--- src/rtl/program_loader.sv ---
// rtl/program_loader.sv - UART boot loader: length-prefixed big-endian byte stream to instruction-memory writes
// Optional trailing XOR checksum byte when LOADER_CHECKSUM_EN is defined.
module program_loader #(
  parameter logic [31:0] ADDR_BASE = 32'd0,
  parameter int          DEPTH     = 64
) (
  input  logic        clk_auto,
  input  logic        reset,
  input  logic        start,
  input  logic [7:0]  rxData,
  input  logic        rxValid,
  output logic [31:0] wrAddress,
  output logic [31:0] wrData,
  output logic        wrEnable,
  output logic        busy,
  output logic        done,
  output logic        error
);

  typedef enum logic [2:0] {
    S_IDLE, S_LEN_HI, S_LEN_LO, S_DATA, S_LAST, S_CHECK, S_DONE, S_ERROR
  } state_t;

  localparam logic [16:0] DEPTH_W = 17'(DEPTH);

  state_t      state_q, state_d;
  logic [15:0] len_q, len_d;
  logic [15:0] idx_q, idx_d;
  logic [1:0]  cnt_q, cnt_d;
  logic [23:0] word_q, word_d;
  logic [31:0] addr_q, addr_d;
  logic [31:0] data_q, data_d;
  logic        we_q, we_d;
  logic [15:0] len_rx;
`ifdef LOADER_CHECKSUM_EN
  logic [7:0]  csum_q, csum_d;
`endif

  assign len_rx = {len_q[15:8], rxData};

  always_ff @(posedge clk_auto) begin
    if (!reset) begin
      state_q <= S_IDLE;
      len_q   <= '0;
      idx_q   <= '0;
      cnt_q   <= '0;
      word_q  <= '0;
      addr_q  <= '0;
      data_q  <= '0;
      we_q    <= 1'b0;
`ifdef LOADER_CHECKSUM_EN
      csum_q  <= '0;
`endif
    end else begin
      state_q <= state_d;
      len_q   <= len_d;
      idx_q   <= idx_d;
      cnt_q   <= cnt_d;
      word_q  <= word_d;
      addr_q  <= addr_d;
      data_q  <= data_d;
      we_q    <= we_d;
`ifdef LOADER_CHECKSUM_EN
      csum_q  <= csum_d;
`endif
    end
  end

  always_comb begin
    state_d = state_q;
    len_d   = len_q;
    idx_d   = idx_q;
    cnt_d   = cnt_q;
    word_d  = word_q;
    addr_d  = addr_q;
    data_d  = data_q;
    we_d    = 1'b0;
`ifdef LOADER_CHECKSUM_EN
    csum_d  = csum_q;
`endif
    case (state_q)
      S_IDLE, S_DONE, S_ERROR: begin
        // rxValid coinciding with start is deliberately dropped here
        if (start) begin
          state_d = S_LEN_HI;
          idx_d   = '0;
          cnt_d   = '0;
`ifdef LOADER_CHECKSUM_EN
          csum_d  = '0;
`endif
        end
      end
      S_LEN_HI: begin
        if (rxValid) begin
          len_d[15:8] = rxData;
          state_d     = S_LEN_LO;
        end
      end
      S_LEN_LO: begin
        if (rxValid) begin
          len_d[7:0] = rxData;
          if (len_rx == 16'd0) begin
`ifdef LOADER_CHECKSUM_EN
            state_d = S_CHECK;
`else
            state_d = S_DONE;
`endif
          end else if ({1'b0, len_rx} > DEPTH_W) begin
            state_d = S_ERROR;
          end else begin
            state_d = S_DATA;
          end
        end
      end
      S_DATA: begin
        if (rxValid) begin
          word_d = {word_q[15:0], rxData};
          cnt_d  = cnt_q + 2'd1;
`ifdef LOADER_CHECKSUM_EN
          csum_d = csum_q ^ rxData;
`endif
          if (cnt_q == 2'd3) begin
            we_d   = 1'b1;
            data_d = {word_q, rxData};
            addr_d = ADDR_BASE + {16'd0, idx_q};
            idx_d  = idx_q + 16'd1;
            if (idx_q == len_q - 16'd1) state_d = S_LAST;
          end
        end
      end
      // One cycle for the final write to be seen before done/check
      S_LAST: begin
`ifdef LOADER_CHECKSUM_EN
        state_d = S_CHECK;
`else
        state_d = S_DONE;
`endif
      end
`ifdef LOADER_CHECKSUM_EN
      S_CHECK: begin
        if (rxValid) state_d = (rxData == csum_q) ? S_DONE : S_ERROR;
      end
`endif
      default: state_d = S_IDLE;
    endcase
  end

  assign wrAddress = addr_q;
  assign wrData    = data_q;
  assign wrEnable  = we_q;
  assign busy      = (state_q == S_LEN_HI) || (state_q == S_LEN_LO) || (state_q == S_DATA) ||
                     (state_q == S_LAST)   || (state_q == S_CHECK);
  assign done      = (state_q == S_DONE);
  assign error     = (state_q == S_ERROR);

endmodule

--- config.mk ---
export PLATFORM = asap7
export DESIGN_NAME = program_loader
export DESIGN_NICKNAME = d
export VERILOG_FILES = /design/src/rtl/program_loader.sv
export SDC_FILE = /design/constraint.sdc
export NUM_CORES = 1
export LEC_CHECK = 0
export BUFFER_PORTS_ARGS = -buffer_cell BUFx2_ASAP7_75t_R
export CAP_MARGIN = 20
export CORE_MARGIN = 1
export CORE_UTILIZATION = 55
export CORNER = TC
export CTS_CLUSTER_DIAMETER = 5
export DETAILED_ROUTE_END_ITERATION = 8
export GPL_TIMING_DRIVEN = 0
export PLACE_DENSITY = 0.88
export REMOVE_ABC_BUFFERS = 1
export SKIP_CTS_REPAIR_TIMING = 1
export SLEW_MARGIN = 40
export SYNTH_ARGS = -nofsm -noshare
export SYNTH_HDL_FRONTEND = slang
export SYNTH_SLANG_ARGS = --single-unit
--- constraint.sdc ---
# times in ps, capacitances in fF
create_clock -name clk_auto -period 410 [get_ports clk_auto]
set_input_delay 41 -clock clk_auto [delete_from_list [all_inputs] [get_ports clk_auto]]
set_output_delay 41 -clock clk_auto [all_outputs]
set_load 2 [all_outputs]
# After elaboration in Yosys (flattened, before gate mapping)

Index checks and enable logic that the tools add are counted.

RAM bits: 0
Memory bits (read-only): 0
Register bits: 110
Bits in latches: 0
Logic and storage cells: 61
Memories: 0
Output and inout port bits: 68

Eq/ne operators: 15
Reductions and logical operators: 16
Bitwise gates (word level): 0
Order comparisons: 1
Muxes and demuxes: 17
$add $sub $neg: 3
Shift operators: 0
Multipliers: 0
Div/mod/pow operators: 0

Operator list:

| cell                    | number |
|---|---|
| $mux W16                | 3 |
| $pmux W16 S2            | 1 |
| $mux W3                 | 8 |
| $add A16 B1 Y16 const B | 1 |
| $eq A16 B16 Y1          | 1 |
| $gt A16 B7 Y1 const B   | 1 |
| $logic_not A16 Y1       | 1 |
| $sub A16 B1 Y16 const B | 1 |
| $pmux W3 S5             | 1 |
| $eq A3 B3 Y1 const B    | 4 |
| $ne A2 B2 Y1 const B    | 6 |
| $reduce_and A3 Y1       | 3 |
| $eq A3 B2 Y1 const B    | 2 |
| $reduce_and A2 Y1       | 3 |
| $reduce_and A6 Y1       | 1 |
| $logic_or A1 B1 Y1      | 4 |
| $mux W2                 | 2 |
| $pmux W2 S2             | 1 |
| $reduce_and A4 Y1       | 1 |
| $eq A3 B1 Y1 const B    | 1 |
| $logic_not A3 Y1        | 1 |
| $reduce_or A3 Y1        | 1 |
| $add A2 B1 Y2 const B   | 1 |
| $eq A2 B2 Y1 const B    | 1 |
| other kinds (2)         | 2 |

# Longest topological paths before layout

Gate-level depths: netlist of run 1.

Word-level depth: 6
Gate-level depth with buffers: 11

# Least setup slack after synthesis of run 1

OpenSTA, ideal clock, no wires.

Kind: register -> register
Start point: register idx_q[1]
End point: register idx_q[14]
Data arrival time: 328.3 ps
Slack: 64.5 ps
Stages on the path, launching flop included: 8
Data required time: 392.8 ps
Cells stage by stage: DFFHQNx1 -> BUFx6f -> OR4x1 -> OR4x1 -> OR4x2 -> OR4x1 -> XOR2x2 -> AND2x2

Word-level cells in the longest chain between the ends: 4

Ends and longest elaborated chain:

| item                     | RTL line | text |
|---|---|---|
| start: declaration       | 28       | `logic [15:0] idx_q, idx_d;` |
| start signal: assignment | 57       | `idx_q <= idx_d;` |
| $add A16 B1 Y16          | 126      | `idx_d = idx_q + 16'd1;` |
| $mux W16                 | 122      | `if (cnt_q == 2'd3) begin` |
| $mux W16                 | 116      | `if (rxValid) begin` |
| $pmux W16 S2             | 81       | `case (state_q)` |

Every way passes these cells. The select of a mux whose other input is x is not followed.
A chain may end at the register's enable or synchronous reset.

# Worst setup path after layout of run 1

Start point: register state_q[0]
End point: register idx_q[13]

Word-level cells in the longest chain between the ends: 4
Elaborated cells between the ends (all ways): 11

Ends and longest elaborated chain:

| item                                                                       | RTL line | text |
|---|---|---|
| start: declaration                                                         | 26       | `state_t state_q, state_d;` |
| start signal: assignment                                                   | 55       | `state_q <= state_d;` |
| $eq A3 B3 Y1 / $logic_not A3 Y1 (equally long branches)                    | 81       |  |
| $reduce_or A3 Y1                                                           | 81       |  |
| $ne A2 B2 Y1 (no source line) / $reduce_bool A2 Y1 (equally long branches) | n/a      |  |
| $reduce_and A4 Y1 (no source line)                                         | n/a      |  |

Parallel ways exist; a longest one is shown, timed or not.

==> impl_metrics.tcl, run 1 <==
set metrics [dict create \
    status "complete, no violations" \
    grt_pass1_wl_um 2162 \
    timing.final.crit_share_pct 96.58 \
    synth_seq_cells 110 \
    ys_types 34 \
    final.setup_skew_ps 5.064 \
    fin_hold_ws_ps 2.308 \
    hold_path.class "input port to flip-flop" \
    synth_area_leaders "DFFHQNx1, OA211x2, NAND2x1" \
    die_h_um 13.75 \
    max_freq_mhz 2525 \
    slowest_stage "DFFHQNx2" \
    crit_chain "INVx1, AND3x4, BUFx4f, BUFx6f, NAND2x2, OR2x6, BUFx12, OR5x1, OAI21x1, AND3x1" \
    worstPathMaxFanout 17 \
    wl_m4_um 112 \
    setup_viol 0 \
    cp-start-kind "flip-flop" \
    ir_drop_v 0.004096 \
    crit_type "flip-flop to flip-flop" \
    clock_sinks 110 \
    place_hpwl_um 929.3 \
    synth_area_um2 75.92 \
    cts_buffers 9 \
    dieArea_um2 189.0 \
    grt.total_usage_pct 8.495 \
    required_ps 465 \
    grt_setup_unrepaired "false" \
    avgSynthCellArea_um2 0.1272 \
    drv_cap 0 \
    htree_levels 3 \
    num_io_pins 80 \
    avgViaCountPerCell 7.108 \
    wirelength_um 1353 \
    yosys_warnings 1 \
    grt_pass1_vias 4839 \
    area_delta_synth_final_pct 10.99 \
    clock_path_buffers 2 \
    synthCells 597 \
    maxSlewViolCount 0 \
    finalCriticalPeriod_ps 396.0 \
    max_stage_delay_ps 72 \
    wire_per_inst_um 1.831 \
    route.detailed.drc 0 \
    finalWorstSetupSlack_ps 14.04 \
    wl_m2_um 521 \
    p_per_area_nw_per_um2 10810 \
    cp.arrival_ps 451 \
    synth-seq-area-share_pct 42.25 \
    gp_congestion 0.5852 \
    fp.dieW_um 13.75 \
    finalPower_uw 910.7 \
    initial_core_util_pct 55.80 \
    synthArstFlopShare_pct 0 \
    cellLeakagePower_uw 0.08423 \
    coreArea_um2 136.0 \
    fp-row-count 43 \
    grt_overflow_total 0 \
    hold_violations 0 \
    num_vias 5253 \
    ant_nets 0 \
    cts_tree "done" \
    grt_max_degree 97 \
    cts-root-buf "BUFx4" \
    preCtsSetupSlack_ps -74.37 \
    clk_pin_slew_ps 32 \
    synth_top_area_cell "DFFHQNx1" \
    clk_latency_ps 69 \
    m3WireLength_um 673 \
    layout-drive-gt1-share_pct 38.44 \
    yosysTopAreaCellShare_pct 42.25 \
    tightest_slew_ps 134.5 \
    first_iter_violations 159 \
    diodes 0 \
    max-slew-margin-rel_pct 57.97 \
    synthFlopType "DFFHQNx1" \
    endpoint_kind "flip-flop" \
    nets 660 \
    io_buffers 63 \
    first_pass_iters 4 \
]
[sequential cells by signal, summed over array words and instances (netlist names)]
name	count
cnt_q	2
word_q	24
wrData	32
state_q	3
idx_q	16
wrAddress	16
len_q	16
wrEnable	1
[kinds of logic (layout without fill, tap and decap cells)]
| logic type | after synthesis | in the layout | synth area share, % |
|---|---|---|---|
| AO/OA/AOI/OAI | 147 | 147 | 21.66 |
| XOR/XNOR | 27 | 27 | 5.704 |
| buffers and inverters | 152 | 193 | 11.16 |
| flip-flops | 110 | 110 | 42.25 |
| other | 1 | 16 | 0.05761 |
| AND/OR/NAND/NOR | 160 | 160 | 19.17 |
[worst paths after layout]
kind,slack (ps),depth (start not counted),from,to
min reg2reg,66,2,cnt_q[1],cnt_q[1]
min,2,3,start,state_q[2]
max reg2reg,14,10,state_q[0],idx_q[13]
max,14,10,state_q[0],idx_q[13]
[stage by stage]
stage | utilization, % | instance area (um^2) | TNS (ps) | std cells
4_1_cts | 60.73 | 82.62 | -1822 | 728
3_3_place_gp | 58.35 | 79.39 | -13599 | 704
5_1_grt | 61.93 | 84.26 | 0 | 739
6_report | 61.93 | 84.26 | 0 | 739
3_5_place_dp | 59.35 | 80.74 | -1742 | 712
2_1_floorplan | - | 72.29 | -7161 | 555
[synth_stat cells, drive strengths merged (2+ instances only)]
cell type	instances
INV	95
NOR2	7
OR3	22
AND4	8
XOR2	3
NAND2	66
AO22	2
AND3	20
OA211	95
AO21	34
DFFHQN	110
AND5	2
OR4	11
OR5	4
BUF	57
AND2	13
XNOR2	24
OR2	6
OAI21	6
OAI22	3
[where the power goes]
group	internal [uW]	switching [uW]
combinational	182	153
clock	71.4	109
sequential	365	30.3
total	619	292
[metal layers]
metal  GRT usage [%]  share of wire [%]
M2             19.08                 39
M3             17.04                 50
M4             2.664                8.3
M5             2.672                3.3
M6                 0                  0
M7                 0                  0
[critical path, delay by kind of cell, from the launching register on]
family                 cells  cell delay (ps)
AO/OA/AOI/OAI              1               14
buffers and inverters      4              109
flip-flops                 1               72
AND/OR/NAND/NOR            5              174
[cell type report]
cell class              count  area (um^2)
well taps                  86        2.508
flip-flops and latches    110        32.12
clock buffers              12        1.443
inverters                  95        4.199
fillers                   667        51.79
clock inverters             4       0.4374
repair buffers             82        7.261
tie cells                  16       0.6998
multi-input cells         334        35.59
[cell usage in the layout (no fill, tap or decap), types with 2 or more instances in the layout]
cell      instances
DFFHQNx1        107
OA211x2          95
INVx1            93
NAND2x1          65
BUFx2            62
AO21x1           33
XNOR2x2          24
OR3x1            22
AND3x1           19
TIELOx1          16
AND2x2           13
BUFx3            10
OR4x1             9
BUFx4             9
AND4x1            8
NOR2x1            7
OAI21x1           6
OR2x2             5
BUFx6f            5
OR5x1             4
XOR2x2            3
OAI22x1           3
BUFx12f           3
DFFHQNx2          3
AO22x1            2
OR4x2             2
AND5x1            2
INVx6             2
INVx5             2
BUFx4f            2
BUFx10            2
Power figures use the tool's default switching activity.
==> inputs of run 2 (changes only) <==
Settings changed: HOLD_SLACK_MARGIN from default to 8.0, PLACE_DENSITY 0.88 to 0.89.
==> impl_metrics.tcl, run 2 (same netlist as run 1, synthesis figures left out) <==
set metrics [dict create \
    num-fill-cells 665 \
    drv_cap 0 \
    fp-row-count 43 \
    wire_per_inst_um 1.837 \
    cellLeakagePower_uw 0.08555 \
    clk_pin_slew_ps 31 \
    setup_viol 0 \
    first_iter_violations 149 \
    hold_path.class "input port to flip-flop" \
    layout_common_cells "DFFHQNx1, OA211x2, INVx1, BUFx2, NAND2x1" \
    cts_tree "done" \
    clock_sinks 110 \
    p_per_area_nw_per_um2 10880 \
    htree_levels 3 \
    grt.total_usage_pct 8.638 \
    cp.arrival_ps 455 \
    hold_violations 0 \
    initial_core_util_pct 55.80 \
    dieArea_um2 189.0 \
    required_ps 469 \
    io_buffers 63 \
    nets 674 \
    coreArea_um2 136.0 \
    max-slew-margin-rel_pct 59.03 \
    final_common_cell "DFFHQNx1" \
    fp.dieW_um 13.75 \
    area_delta_synth_final_pct 12.81 \
    largest_register_ffs 32 \
    num_vias 5310 \
    gp_congestion 0.6019 \
    worstPathMaxFanout 17 \
    cts-root-buf "BUFx4" \
    ff_latch_area_um2 32.12 \
    maxSlewViolCount 0 \
    clk_latency_ps 69 \
    num_io_pins 80 \
    grt_pass1_vias 4855 \
    grt_max_degree 97 \
    crit_type "flip-flop to flip-flop" \
    place_hpwl_um 937.4 \
    avgViaCountPerCell 7.052 \
    wirelength_um 1383 \
    cts_buffers 9 \
    final.setup_skew_ps 5.546 \
    layout-drive-gt1-share_pct 39.88 \
    fin_area_um2 85.64 \
    cp-start-kind "flip-flop" \
    die_h_um 13.75 \
    ir_drop_v 0.004272 \
    endpoint_kind "flip-flop" \
    finalPower_uw 931.8 \
    first_pass_iters 4 \
    finalCriticalPeriod_ps 396.8 \
    grt_pass1_wl_um 2195 \
    route.detailed.drc 0 \
    grt_setup_unrepaired "false" \
    max_freq_mhz 2520 \
    timing.final.crit_share_pct 96.79 \
    tightest_slew_ps 131.1 \
    ant_nets 0 \
    multi_input_area_um2 35.49 \
    grt_overflow_total 0 \
    dpl-instance-area_um2 80.74 \
    status "complete, no violations" \
    diodes 0 \
    clock_path_buffers 2 \
]
run 2: changes by cell type in the layout (fill, tap and decap cells not counted), moves of 2 or more:
cell	previous run	this run
BUFx12	1	3
BUFx6f	5	3
BUFx2	62	72
BUFx12f	3	0
BUFx3	10	15
run 2: final timing paths:
check                           slack (ps)        from         end  cells past startpoint
worst min register to register          68    cnt_q[1]    cnt_q[1]                      2
worst max register to register          13  state_q[0]   idx_q[13]                     10
worst min-delay path                    18       start  state_q[2]                      4
worst max-delay path                    13  state_q[0]   idx_q[13]                     10
run 2: metal layers:
| layer | global-route usage, % | routed length, um | vias to the layer above |
|---|---|---|---|
| M1 | - | - | 2109 |
| M2 | 19.42 | 544 | 2866 |
| M3 | 17.23 | 695 | 282 |
| M4 | 2.622 | 106 | 53 |
| M5 | 2.911 | 36 | 0 |
| M6 | 0 | 0 | 0 |
| M7 | 0 | 0 | - |
run 2: final cells by class:
class | count | share of cell area (%)
Timing Repair Buffer | 96 | 9.789
Clock inverter | 4 | 0.7491
Sequential cell | 110 | 37.50
Multi-Input combinational cell | 334 | 41.44
Tap cell | 86 | 2.928
Inverter | 95 | 4.971
Clock buffer | 12 | 1.805
Tie cell | 16 | 0.8172
run 2: stage by stage:
step           TNS (ps)  hold slack [ps]  worst slack, ps  std cells  utilization (%)
5_1_grt               0            13.48           0.7912        753            62.95
4_1_cts           -2498            1.673           -92.32        728            60.96
3_5_place_dp      -2336            68.86           -88.41        712            59.35
3_3_place_gp     -13509            65.06           -321.8        704            58.35
2_1_floorplan     -7161            42.85           -197.4        555                -
6_report              0            18.12            13.15        753            62.95
run 2: power breakdown:
group / switching [uW] / internal, uW / leakage, uW
sequential: 30.8 / 365 / 0.0243
clock: 110 / 77.5 / 0.00253
combinational: 155 / 192 / 0.0587
total: 296 / 635 / 0.0856
run 2: critical path, cell delays in order (launching register included):
cell,delay [ps]
DFFHQNx2,78
INVx2,19
AND3x2,44
BUFx6f,28
BUFx4f,28
NAND2x2,23
OR2x6,36
BUFx12,28
OR5x1,52
OAI21x1,14
AND3x1,26
